$ cat src/rtl/mem_arb_pkg.sv
// Shared encodings for the memory port arbiter.
//   state_e : main FSM states (IDLE / ACCESS / RESP)
//   owner_e : which requester currently holds the memory port
//   WAIT_W / STARVE_W : counter widths covering WAIT 0..7 and STARVE_MAX 1..15
package mem_arb_pkg;

  typedef enum logic [1:0] {
    ST_IDLE   = 2'd0,
    ST_ACCESS = 2'd1,
    ST_RESP   = 2'd2
  } state_e;

  typedef enum logic {
    OWN_FETCH = 1'b0,
    OWN_DATA  = 1'b1
  } owner_e;

  localparam int unsigned WAIT_W   = 3;
  localparam int unsigned STARVE_W = 4;

endpackage

$ cat src/rtl/mem_arb_pick.sv
// Arbitration pick logic for the memory port arbiter.
// Data wins over fetch unless fetch has lost STARVE_MAX consecutive
// arbitrations while requesting; the loss counter advances on arb.
// Ports:
//   clk, rst      : clock, asynchronous active-high reset
//   f_req, d_req  : fetch / data requests
//   arb           : strobe, high when the main FSM arbitrates this edge
//   valid         : at least one request present
//   winner        : requester that would be granted this edge
module mem_arb_pick
  import mem_arb_pkg::*;
#(
  parameter int unsigned STARVE_MAX = 4
) (
  input  logic   clk,
  input  logic   rst,
  input  logic   f_req,
  input  logic   d_req,
  input  logic   arb,
  output logic   valid,
  output owner_e winner
);

  logic [STARVE_W-1:0] starve_cnt_q, starve_cnt_d;
  logic                fetch_wins;

  always_comb begin
    fetch_wins   = f_req && (!d_req || (starve_cnt_q == STARVE_W'(STARVE_MAX)));
    valid        = f_req || d_req;
    winner       = fetch_wins ? OWN_FETCH : OWN_DATA;
    starve_cnt_d = starve_cnt_q;
    if (arb) begin
      if (!f_req || fetch_wins) begin
        starve_cnt_d = '0;
      end else if (starve_cnt_q != STARVE_W'(STARVE_MAX)) begin
        starve_cnt_d = starve_cnt_q + STARVE_W'(1);
      end
    end
  end

  always_ff @(posedge clk or posedge rst) begin
    if (rst) begin
      starve_cnt_q <= '0;
    end else begin
      starve_cnt_q <= starve_cnt_d;
    end
  end

endmodule

$ cat src/rtl/mem_port_arbiter.sv
// Shares the single-ported program/data memory between instruction fetch
// and the operand data path. Each access runs WAIT+1 ACCESS cycles followed
// by one RESP cycle carrying the ack; RESP arbitrates again so back-to-back
// accesses need no idle gap. All outputs are registered.
// Ports:
//   clk, rst                      : clock, asynchronous active-high reset
//   f_req/f_addr/f_gnt/f_ack      : fetch requester handshake
//   d_req/d_we/d_addr/d_wdata     : data requester request
//   d_gnt/d_ack                   : data requester handshake outputs
//   rdata                         : read data, held until the next read ack
//   mem_en/mem_we/mem_addr/
//   mem_wdata/mem_rdata           : memory macro interface
//   busy                          : access in flight (ACCESS or RESP)
//   owner                         : current owner, 0 fetch / 1 data
module mem_port_arbiter
  import mem_arb_pkg::*;
#(
  parameter int unsigned AW         = 16,
  parameter int unsigned DW         = 16,
  parameter int unsigned WAIT       = 1,
  parameter int unsigned STARVE_MAX = 4
) (
  input  logic          clk,
  input  logic          rst,
  input  logic          f_req,
  input  logic [AW-1:0] f_addr,
  output logic          f_gnt,
  output logic          f_ack,
  input  logic          d_req,
  input  logic          d_we,
  input  logic [AW-1:0] d_addr,
  input  logic [DW-1:0] d_wdata,
  output logic          d_gnt,
  output logic          d_ack,
  output logic [DW-1:0] rdata,
  output logic          mem_en,
  output logic          mem_we,
  output logic [AW-1:0] mem_addr,
  output logic [DW-1:0] mem_wdata,
  input  logic [DW-1:0] mem_rdata,
  output logic          busy,
  output logic          owner
);

  state_e              state_q, state_d;
  owner_e              owner_q, owner_d;
  logic [WAIT_W-1:0]   wait_q, wait_d;
  logic [AW-1:0]       mem_addr_q, mem_addr_d;
  logic [DW-1:0]       mem_wdata_q, mem_wdata_d;
  logic [DW-1:0]       rdata_q, rdata_d;
  logic                mem_en_q, mem_en_d;
  logic                mem_we_q, mem_we_d;
  logic                busy_q, busy_d;
  logic                f_gnt_q, f_gnt_d, f_ack_q, f_ack_d;
  logic                d_gnt_q, d_gnt_d, d_ack_q, d_ack_d;

  logic                arb;
  logic                valid;
  owner_e              winner;

  assign arb = (state_q != ST_ACCESS);

  mem_arb_pick #(
    .STARVE_MAX (STARVE_MAX)
  ) u_pick (
    .clk    (clk),
    .rst    (rst),
    .f_req  (f_req),
    .d_req  (d_req),
    .arb    (arb),
    .valid  (valid),
    .winner (winner)
  );

  // mem_we_q doubles as the latched write flag; it is cleared outside ACCESS
  // so the macro never sees a write strobe without mem_en.
  always_comb begin
    state_d     = state_q;
    owner_d     = owner_q;
    wait_d      = wait_q;
    mem_addr_d  = mem_addr_q;
    mem_wdata_d = mem_wdata_q;
    rdata_d     = rdata_q;
    mem_en_d    = 1'b0;
    mem_we_d    = 1'b0;
    busy_d      = 1'b0;
    f_gnt_d     = 1'b0;
    f_ack_d     = 1'b0;
    d_gnt_d     = 1'b0;
    d_ack_d     = 1'b0;
    case (state_q)
      ST_IDLE, ST_RESP: begin
        if (valid) begin
          state_d  = ST_ACCESS;
          owner_d  = winner;
          wait_d   = WAIT_W'(WAIT);
          mem_en_d = 1'b1;
          busy_d   = 1'b1;
          if (winner == OWN_DATA) begin
            mem_addr_d  = d_addr;
            mem_we_d    = d_we;
            mem_wdata_d = d_wdata;
            d_gnt_d     = 1'b1;
          end else begin
            mem_addr_d  = f_addr;
            mem_wdata_d = '0;
            f_gnt_d     = 1'b1;
          end
        end else begin
          state_d = ST_IDLE;
        end
      end
      ST_ACCESS: begin
        busy_d = 1'b1;
        if (wait_q == '0) begin
          state_d = ST_RESP;
          if (!mem_we_q) begin
            rdata_d = mem_rdata;
          end
          if (owner_q == OWN_DATA) begin
            d_ack_d = 1'b1;
          end else begin
            f_ack_d = 1'b1;
          end
        end else begin
          wait_d   = wait_q - WAIT_W'(1);
          mem_en_d = 1'b1;
          mem_we_d = mem_we_q;
        end
      end
      default: state_d = ST_IDLE;
    endcase
  end

  always_ff @(posedge clk or posedge rst) begin
    if (rst) begin
      state_q     <= ST_IDLE;
      owner_q     <= OWN_FETCH;
      wait_q      <= '0;
      mem_addr_q  <= '0;
      mem_wdata_q <= '0;
      rdata_q     <= '0;
      mem_en_q    <= 1'b0;
      mem_we_q    <= 1'b0;
      busy_q      <= 1'b0;
      f_gnt_q     <= 1'b0;
      f_ack_q     <= 1'b0;
      d_gnt_q     <= 1'b0;
      d_ack_q     <= 1'b0;
    end else begin
      state_q     <= state_d;
      owner_q     <= owner_d;
      wait_q      <= wait_d;
      mem_addr_q  <= mem_addr_d;
      mem_wdata_q <= mem_wdata_d;
      rdata_q     <= rdata_d;
      mem_en_q    <= mem_en_d;
      mem_we_q    <= mem_we_d;
      busy_q      <= busy_d;
      f_gnt_q     <= f_gnt_d;
      f_ack_q     <= f_ack_d;
      d_gnt_q     <= d_gnt_d;
      d_ack_q     <= d_ack_d;
    end
  end

  assign f_gnt     = f_gnt_q;
  assign f_ack     = f_ack_q;
  assign d_gnt     = d_gnt_q;
  assign d_ack     = d_ack_q;
  assign rdata     = rdata_q;
  assign mem_en    = mem_en_q;
  assign mem_we    = mem_we_q;
  assign mem_addr  = mem_addr_q;
  assign mem_wdata = mem_wdata_q;
  assign busy      = busy_q;
  assign owner     = owner_q;

endmodule
$ cat config.mk
export PLATFORM = asap7
export DESIGN_NAME = mem_port_arbiter
export DESIGN_NICKNAME = d
export VERILOG_FILES = /design/src/rtl/mem_arb_pkg.sv /design/src/rtl/mem_arb_pick.sv /design/src/rtl/mem_port_arbiter.sv
export SDC_FILE = /design/constraint.sdc
export NUM_CORES = 1
export LEC_CHECK = 0
export CAP_MARGIN = 20
export CORE_ASPECT_RATIO = 1.2
export CORE_UTILIZATION = 35
export CORNER = WC
export DETAILED_ROUTE_END_ITERATION = 12
export DONT_BUFFER_PORTS = 1
export GPL_TIMING_DRIVEN = 0
export PLACE_DENSITY_LB_ADDON = 0.25
export SLEW_MARGIN = 10
export SYNTH_ARGS = -nofsm -noshare
export SYNTH_HDL_FRONTEND = slang
export SYNTH_SLANG_ARGS = --single-unit
$ cat constraint.sdc
# times in ps, capacitances in fF
create_clock -name clk -period 660 [get_ports clk]
set_input_delay 132 -clock clk [delete_from_list [all_inputs] [get_ports clk]]
set_output_delay 132 -clock clk [all_outputs]
set_load 2 [all_outputs]
==> impl_metrics.csv, run 1 <==
group,metric,value,unit
status,outcome,"finished, final reports clean",
yosys,synth_cell_type_count,31,
clocking,worstSkewPairLatency,90,ps
layout,finish.net_count,455,
clocking,path_clk_slew,38,ps
place,pre_cts_ws,250,ps
worst_setup_path,cp.depth,5,
route,dr.pass1.iters,4,
timing,period_share,60.6,%
layout,fin_area,54.4,um2
yosys,synth_comb_area_leader,"compound AO/OA/AOI/OAI gates",
worst_setup_path,crit_path_end,"mem_wdata[3]",
timing,maxSlewHeadroom,65.9,%
timing,tns,0,ps
place,port-buffer-count,0,
timing,setup_viol,0,
clocking,clock_sinks,65,
route,ant_nets,0,
clocking,cts_setup_buffers,0,
yosys,synth-seq-cells,65,
worst_setup_path,crit_family,"flip-flops",
timing,max_freq,2.50,GHz
floorplan,die_area,184,um2
place,hpwlAfterDp,827,um
yosys,synth_fa_ha_area_share,0,%
worst_setup_path,slowest_stage,"DFFASRHQNx1",
worst_setup_path,worstPathRequired,721,ps
worst_setup_path,crit_chain,"AND2x2 -> AO31x2 -> NAND2x2 -> BUFx3 -> AO22x2",
route,drt_iter0_markers,82,
yosys,syn_inst,309,
worst_setup_path,cp-end-kind,"register",
pwr,power.leakage,457,nW
worst_setup_path,rr_startpoint,"u_pick.starve_cnt_q[1]",
job,cap_violations,0,
worst_setup_path,rrSetupSlack,260,ps
timing,rsz0062_at_grt,"no",
clocking,cts_inserted_buffers,9,
yosys,netlist_area,46.7,um2
worst_setup_path,regToRegEndpoint,"mem_wdata[3]",
place,place_congestion,0.579,
worst_setup_path,cp_max_fo,10,
floorplan,rows,46,
worst_setup_path,arrival,461,ps
floorplan,core_region_area,130,um2
route,m2Wirelength,346,um
clocking,htreeDepth,3,
timing,tightestPinTransition,109,ps
grt,grt_first_pass_wirelength,1580,um
yosys,synth_compound_area_share,22.3,%
yosys,synth_seq_area_share,52.8,%
floorplan,fp.dieH,14.7,um
floorplan,die_w,12.5,um
worst_setup_path,r2r_cells,5,
worst_setup_path,worstPathBufferInverterCount,1,
timing,finalWorstSetupSlack,260,ps
route,vias,3102,
grt,grt_pass1_vias,2952,
timing,fin_crit,400,ps
route,vias_per_cell,6.42,
route,wl_m4,106,um
timing,skew,6.21,ps
grt,track_usage,6.86,%
yosys,avgSynthCellArea,0.151,um2
place,place_area,52.8,um2
yosys,synth_warnings,1,
grt,overflow,0,
clocking,postCtsResizedCells,0,
grt,grt_max_degree,29,
floorplan,start_util,35.9,%
worst_setup_path,slowest_delay,136,ps
clocking,cts_buffer_depth,2,
layout,antenna_cells,0,
pwr,p_per_area,7750,mW/mm2
floorplan,ios,125,
timing,slew_viol_final,0,
clocking,cts_root_buffer,"BUFx4",
worst_setup_path,critPathKind,"reg2reg",
pwr,max-vdd-ir-drop,2.22,mV
worst_setup_path,start_kind,"register",
route,wl_m3,450,um
route,drt-wirelength-per-cell,2.17,um
route,wl,1050,um
layout,area_delta_synth_final,16.4,%
hold_path,hold_class,"in2async",
yosys,yosys.area_share.xor_xnor,0,%
clocking,cts_tree,"built",
timing,hold_viol_final,0,
worst_setup_path,startpoint,"u_pick.starve_cnt_q[1]",
yosys,synth_simple_gate_area_share,14.0,%
clocking,cts_hold_buffers,0,
layout,drive_above_1_share,31.5,%
route,drc,0,
## per-stage QoR
stage | hold WS (ps) | total power [W] | utilization, % | std cells
after floorplan | 85.4 | 0.000338 | - | 373
after global placement | 90.4 | 0.000361 | 40.1 | 465
after detailed placement | 90.8 | 0.000364 | 40.6 | 467
after CTS | 27.7 | 0.000425 | 41.8 | 483
after global routing | 23.5 | 0.000440 | 41.8 | 483
final | 27.0 | 0.000421 | 41.8 | 483
## cells in the final DEF, fill, tap and decap left out, types with 3 or more instances in the layout
cell type / netlist / final
OA21x2: 18 / 18
OA211x2: 16 / 16
OR3x1: 3 / 3
AND3x1: 18 / 18
AO22x1: 7 / 7
BUFx4: 0 / 9
AND2x2: 21 / 21
NOR2x1: 3 / 3
BUFx6f: 7 / 7
AO22x2: 9 / 9
INVx1: 68 / 67
BUFx2: 9 / 9
BUFx3: 5 / 5
INVx3: 0 / 4
NAND2x1: 17 / 17
AO221x2: 10 / 10
TIEHIx1: 1 / 65
AO21x1: 7 / 7
AO221x1: 6 / 6
DFFASRHQNx1: 65 / 65
AO32x1: 3 / 3
## cell usage after synthesis, drive strengths merged
library cell  count  area share (%)
NAND3             1            0.34
OR3               3            0.56
AO22             16             4.8
NAND2            19             3.8
AND5              2            0.50
AND2             21             3.9
AO221            16             5.3
OR2               1            0.19
DFFASRHQN        65              53
TIEHI             1           0.094
BUF              21             4.5
AO31              1            0.50
AO32              3            0.75
OA211            16             4.0
AND3             18             3.4
AO33              1            0.31
AND4              2            0.44
OA31              1            0.47
INV              68             6.4
OA21             18             3.9
OR4               1            0.25
AOI21             1            0.25
OAI21             1            0.25
AO21              9             1.7
NOR2              3            0.56
## power by group
group,leakage (nW),total (W),internal [W],switching [W]
logic,278,0.000191,0.0000848,0.000106
registers,152,0.000169,0.000149,0.0000195
clock network,26.3,0.0000617,0.0000268,0.0000349
total,457,0.000421,0.000260,0.000160
## how the worst min path moves through the flow
stage | end | startpoint | slack, ps | cells after the start
3_3_place_gp | owner | owner | 90 | 1
2_1_floorplan | owner | owner | 85 | 1
3_5_place_dp | owner | owner | 91 | 1
5_1_grt | rdata[1] | rst | 24 | 1
4_1_cts | rdata[1] | rst | 28 | 1
6_report | rdata[1] | rst | 27 | 1
## kinds of logic after synthesis
group | after synthesis
buf+inv | 89
compound gates | 83
simple gates | 71
flops | 65
other cells | 1
## layer usage
metal | global-route usage (%) | vias to the layer above
M7 | 0 | -
M6 | 0 | 0
M5 | 5.50 | 2
M4 | 3.07 | 111
M3 | 12.3 | 239
M2 | 13.4 | 1629
M1 | - | 1121
## final cells by class
| type | count | area (um2) |
|---|---|---|
| Timing Repair Buffer | 2 | 0.554 |
| Buffer | 21 | 2.11 |
| Clock inverter | 6 | 0.510 |
| Multi-Input combinational cell | 154 | 16.9 |
| Clock buffer | 10 | 1.09 |
| Inverter | 68 | 3.00 |
| Fill cell | 642 | 75.7 |
| Tie cell | 65 | 2.84 |
| Tap cell | 92 | 2.68 |
| Sequential cell | 65 | 24.6 |
## registers in the layout (all words and copies together) (netlist names)
| signal | flops |
|---|---|
| busy | 1 |
| d_ack | 1 |
| d_gnt | 1 |
| f_ack | 1 |
| f_gnt | 1 |
| mem_addr | 16 |
| mem_en | 1 |
| mem_wdata | 16 |
| mem_we | 1 |
| owner | 1 |
| rdata | 16 |
| state_q | 2 |
| u_pick.starve_cnt_q | 4 |
| wait_q | 3 |
Power figures use the tool's default switching activity.
==> run 2, diff against run 1 <==
Clock period 660 ps to 390 ps, I/O delays scaled along.
==> run 2 against run 1 <==
- sequential power rose by 68%
- first-iteration DRC count is 6.1% lower
- global-route usage up 0.15 points
- setup slack worse by 240 ps
- clock power rose by 69%
- sequential share of layout area fell by 1.3 points
- non-clock buffer count increased by 22
- utilization increased by 1.2 points
- critical endpoint is now rdata[13]
==> impl_metrics.csv, run 2 (synthesis results as in run 1) <==
group,metric,value,unit
status,outcome,"finished, final reports clean",
worst_setup_path,rrSetupSlack,16,ps
timing,slew_viol_final,0,
clocking,cts_root_buffer,"BUFx4",
route,drt-wirelength-per-cell,2.09,um
worst_setup_path,slowest_stage,"DFFASRHQNx1",
floorplan,die_area,184,um2
floorplan,start_util,35.9,%
route,ant_nets,0,
floorplan,rows,46,
clocking,postCtsResizedCells,0,
clocking,cts_tree,"built",
pwr,power.leakage,479,nW
layout,area_delta_synth_final,19.9,%
route,dr.pass1.iters,4,
grt,grt_max_degree,29,
worst_setup_path,cp-end-kind,"register",
timing,rsz0062_at_grt,"no",
worst_setup_path,arrival,435,ps
worst_setup_path,worstPathBufferInverterCount,2,
timing,skew,6.29,ps
grt,busiest_layer,"M2",
grt,grt_first_pass_wirelength,1620,um
clocking,clock_sinks,65,
timing,tightestPinTransition,109,ps
place,port-buffer-count,0,
floorplan,ios,125,
grt,grt_pass1_vias,3090,
hold_path,hold_class,"in2async",
clocking,htreeDepth,3,
route,vias,3190,
pwr,p_per_area,12800,mW/mm2
timing,maxSlewHeadroom,65.9,%
timing,timing.hold.ws,3.59,ps
clocking,cts_buffer_depth,2,
pwr,max-vdd-ir-drop,4.19,mV
layout,finish.net_count,477,
worst_setup_path,start_kind,"register",
timing,max_freq,2.68,GHz
worst_setup_path,slowest_delay,108,ps
timing,hold_viol_final,0,
grt,grtUsagem2,13.7,%
worst_setup_path,critPathKind,"reg2reg",
route,drc,0,
timing,setup_viol,0,
layout,layout_common_cells,"INVx1 (67), DFFASRHQNx1 (65), TIEHIx1 (65)",
pwr,power.total,0.000717,W
place,hpwlAfterDp,827,um
grt,use_m4,2.99,%
worst_setup_path,crit_chain,"BUFx3 -> OR4x2 -> BUFx6f -> NAND2x1 -> OA21x2",
worst_setup_path,worstPathRequired,452,ps
grt,gr-usage-m3,12.7,%
floorplan,fp.dieH,14.7,um
timing,fin_crit,374,ps
job,cap_violations,0,
clocking,path_clk_slew,37,ps
route,drt_iter0_markers,77,
clocking,worstSkewPairLatency,90,ps
layout,drive_above_1_share,35.1,%
grt,track_usage,7.01,%
timing,period_share,95.8,%
place,place_area,52.8,um2
layout,layout_commonest_cell,"INVx1",
worst_setup_path,cp_max_fo,10,
route,wl,1060,um
place,place_congestion,0.579,
grt,overflow,0,
layout,fin_area,56.0,um2
clocking,cts_inserted_buffers,9,
floorplan,core_region_area,130,um2
route,vias_per_cell,6.32,
worst_setup_path,crit_family,"flip-flops",
floorplan,die_w,12.5,um
layout,antenna_cells,0,
run 2: cell types whose count changed in the layout (fill, tap and decap cells not counted):
cell and change:
BUFx3 +1, BUFx2 +21
run 2: power breakdown:
group | switching (W) | internal, W | total, W
combinational | 0.000182 | 0.000147 | 0.000329
clock | 0.0000586 | 0.0000453 | 0.000104
sequential | 0.0000319 | 0.000252 | 0.000284
total | 0.000272 | 0.000444 | 0.000717
run 2: final cells by class:
type	count	area, um2
Multi-Input combinational cell	154	16.9
Sequential cell	65	24.6
Timing Repair Buffer	24	2.17
Tap cell	92	2.68
Clock inverter	6	0.510
Tie cell	65	2.84
Buffer	21	2.11
Clock buffer	10	1.09
Inverter	68	3.00
Fill cell	650	74.1
run 2: timing repair:
| item | 4_1_cts | 5_1_grt |
|---|---|---|
| endpoints found under the setup margin | 10 | 4 |
| pin swaps | 0 | 1 |
| hold endpoints to repair | 36 | 0 |
| hold buffers | 18 | 0 |
| setup buffers | 2 | 2 |
run 2: path summary, 6_finish.rpt:
path                                 end  cells after the start   startpoint
max                            rdata[13]                      5   state_q[0]
min                             rdata[1]                      2          rst
max reg2reg                    rdata[13]                      5   state_q[0]
min reg2reg                        owner                      1        owner
max in group asynchronous    mem_addr[5]                      3          rst
min in group clk           mem_wdata[12]                      2  d_wdata[12]
run 2: layer usage:
layer / routed length, um / up-vias
M1: - / 1165
M2: 351 / 1666
M3: 453 / 250
M4: 109 / 109
M5: 142 / 0
M6: 0 / 0
M7: 0 / -
run 2: worst reg2reg max path, stage by stage, from the launching register on:
cell	delay, ps
DFFASRHQNx1	108
BUFx3	53
OR4x2	85
BUFx6f	46
NAND2x1	20
OA21x2	34
run 2: metrics by stage:
| step | instances | setup WS (ps) | setup TNS, ps | utilization, % |
|---|---|---|---|---|
| final | 505 | 16.4 | 0 | 43.0 |
| after global routing | 505 | 5.98 | 0 | 43.0 |
| after CTS | 503 | 9.48 | 0 | 42.9 |
| after detailed placement | 467 | -4.92 | -39.2 | 40.6 |
| after global placement | 465 | -72.6 | -4551 | 40.1 |
| after floorplan | 373 | 17.2 | 0 | - |
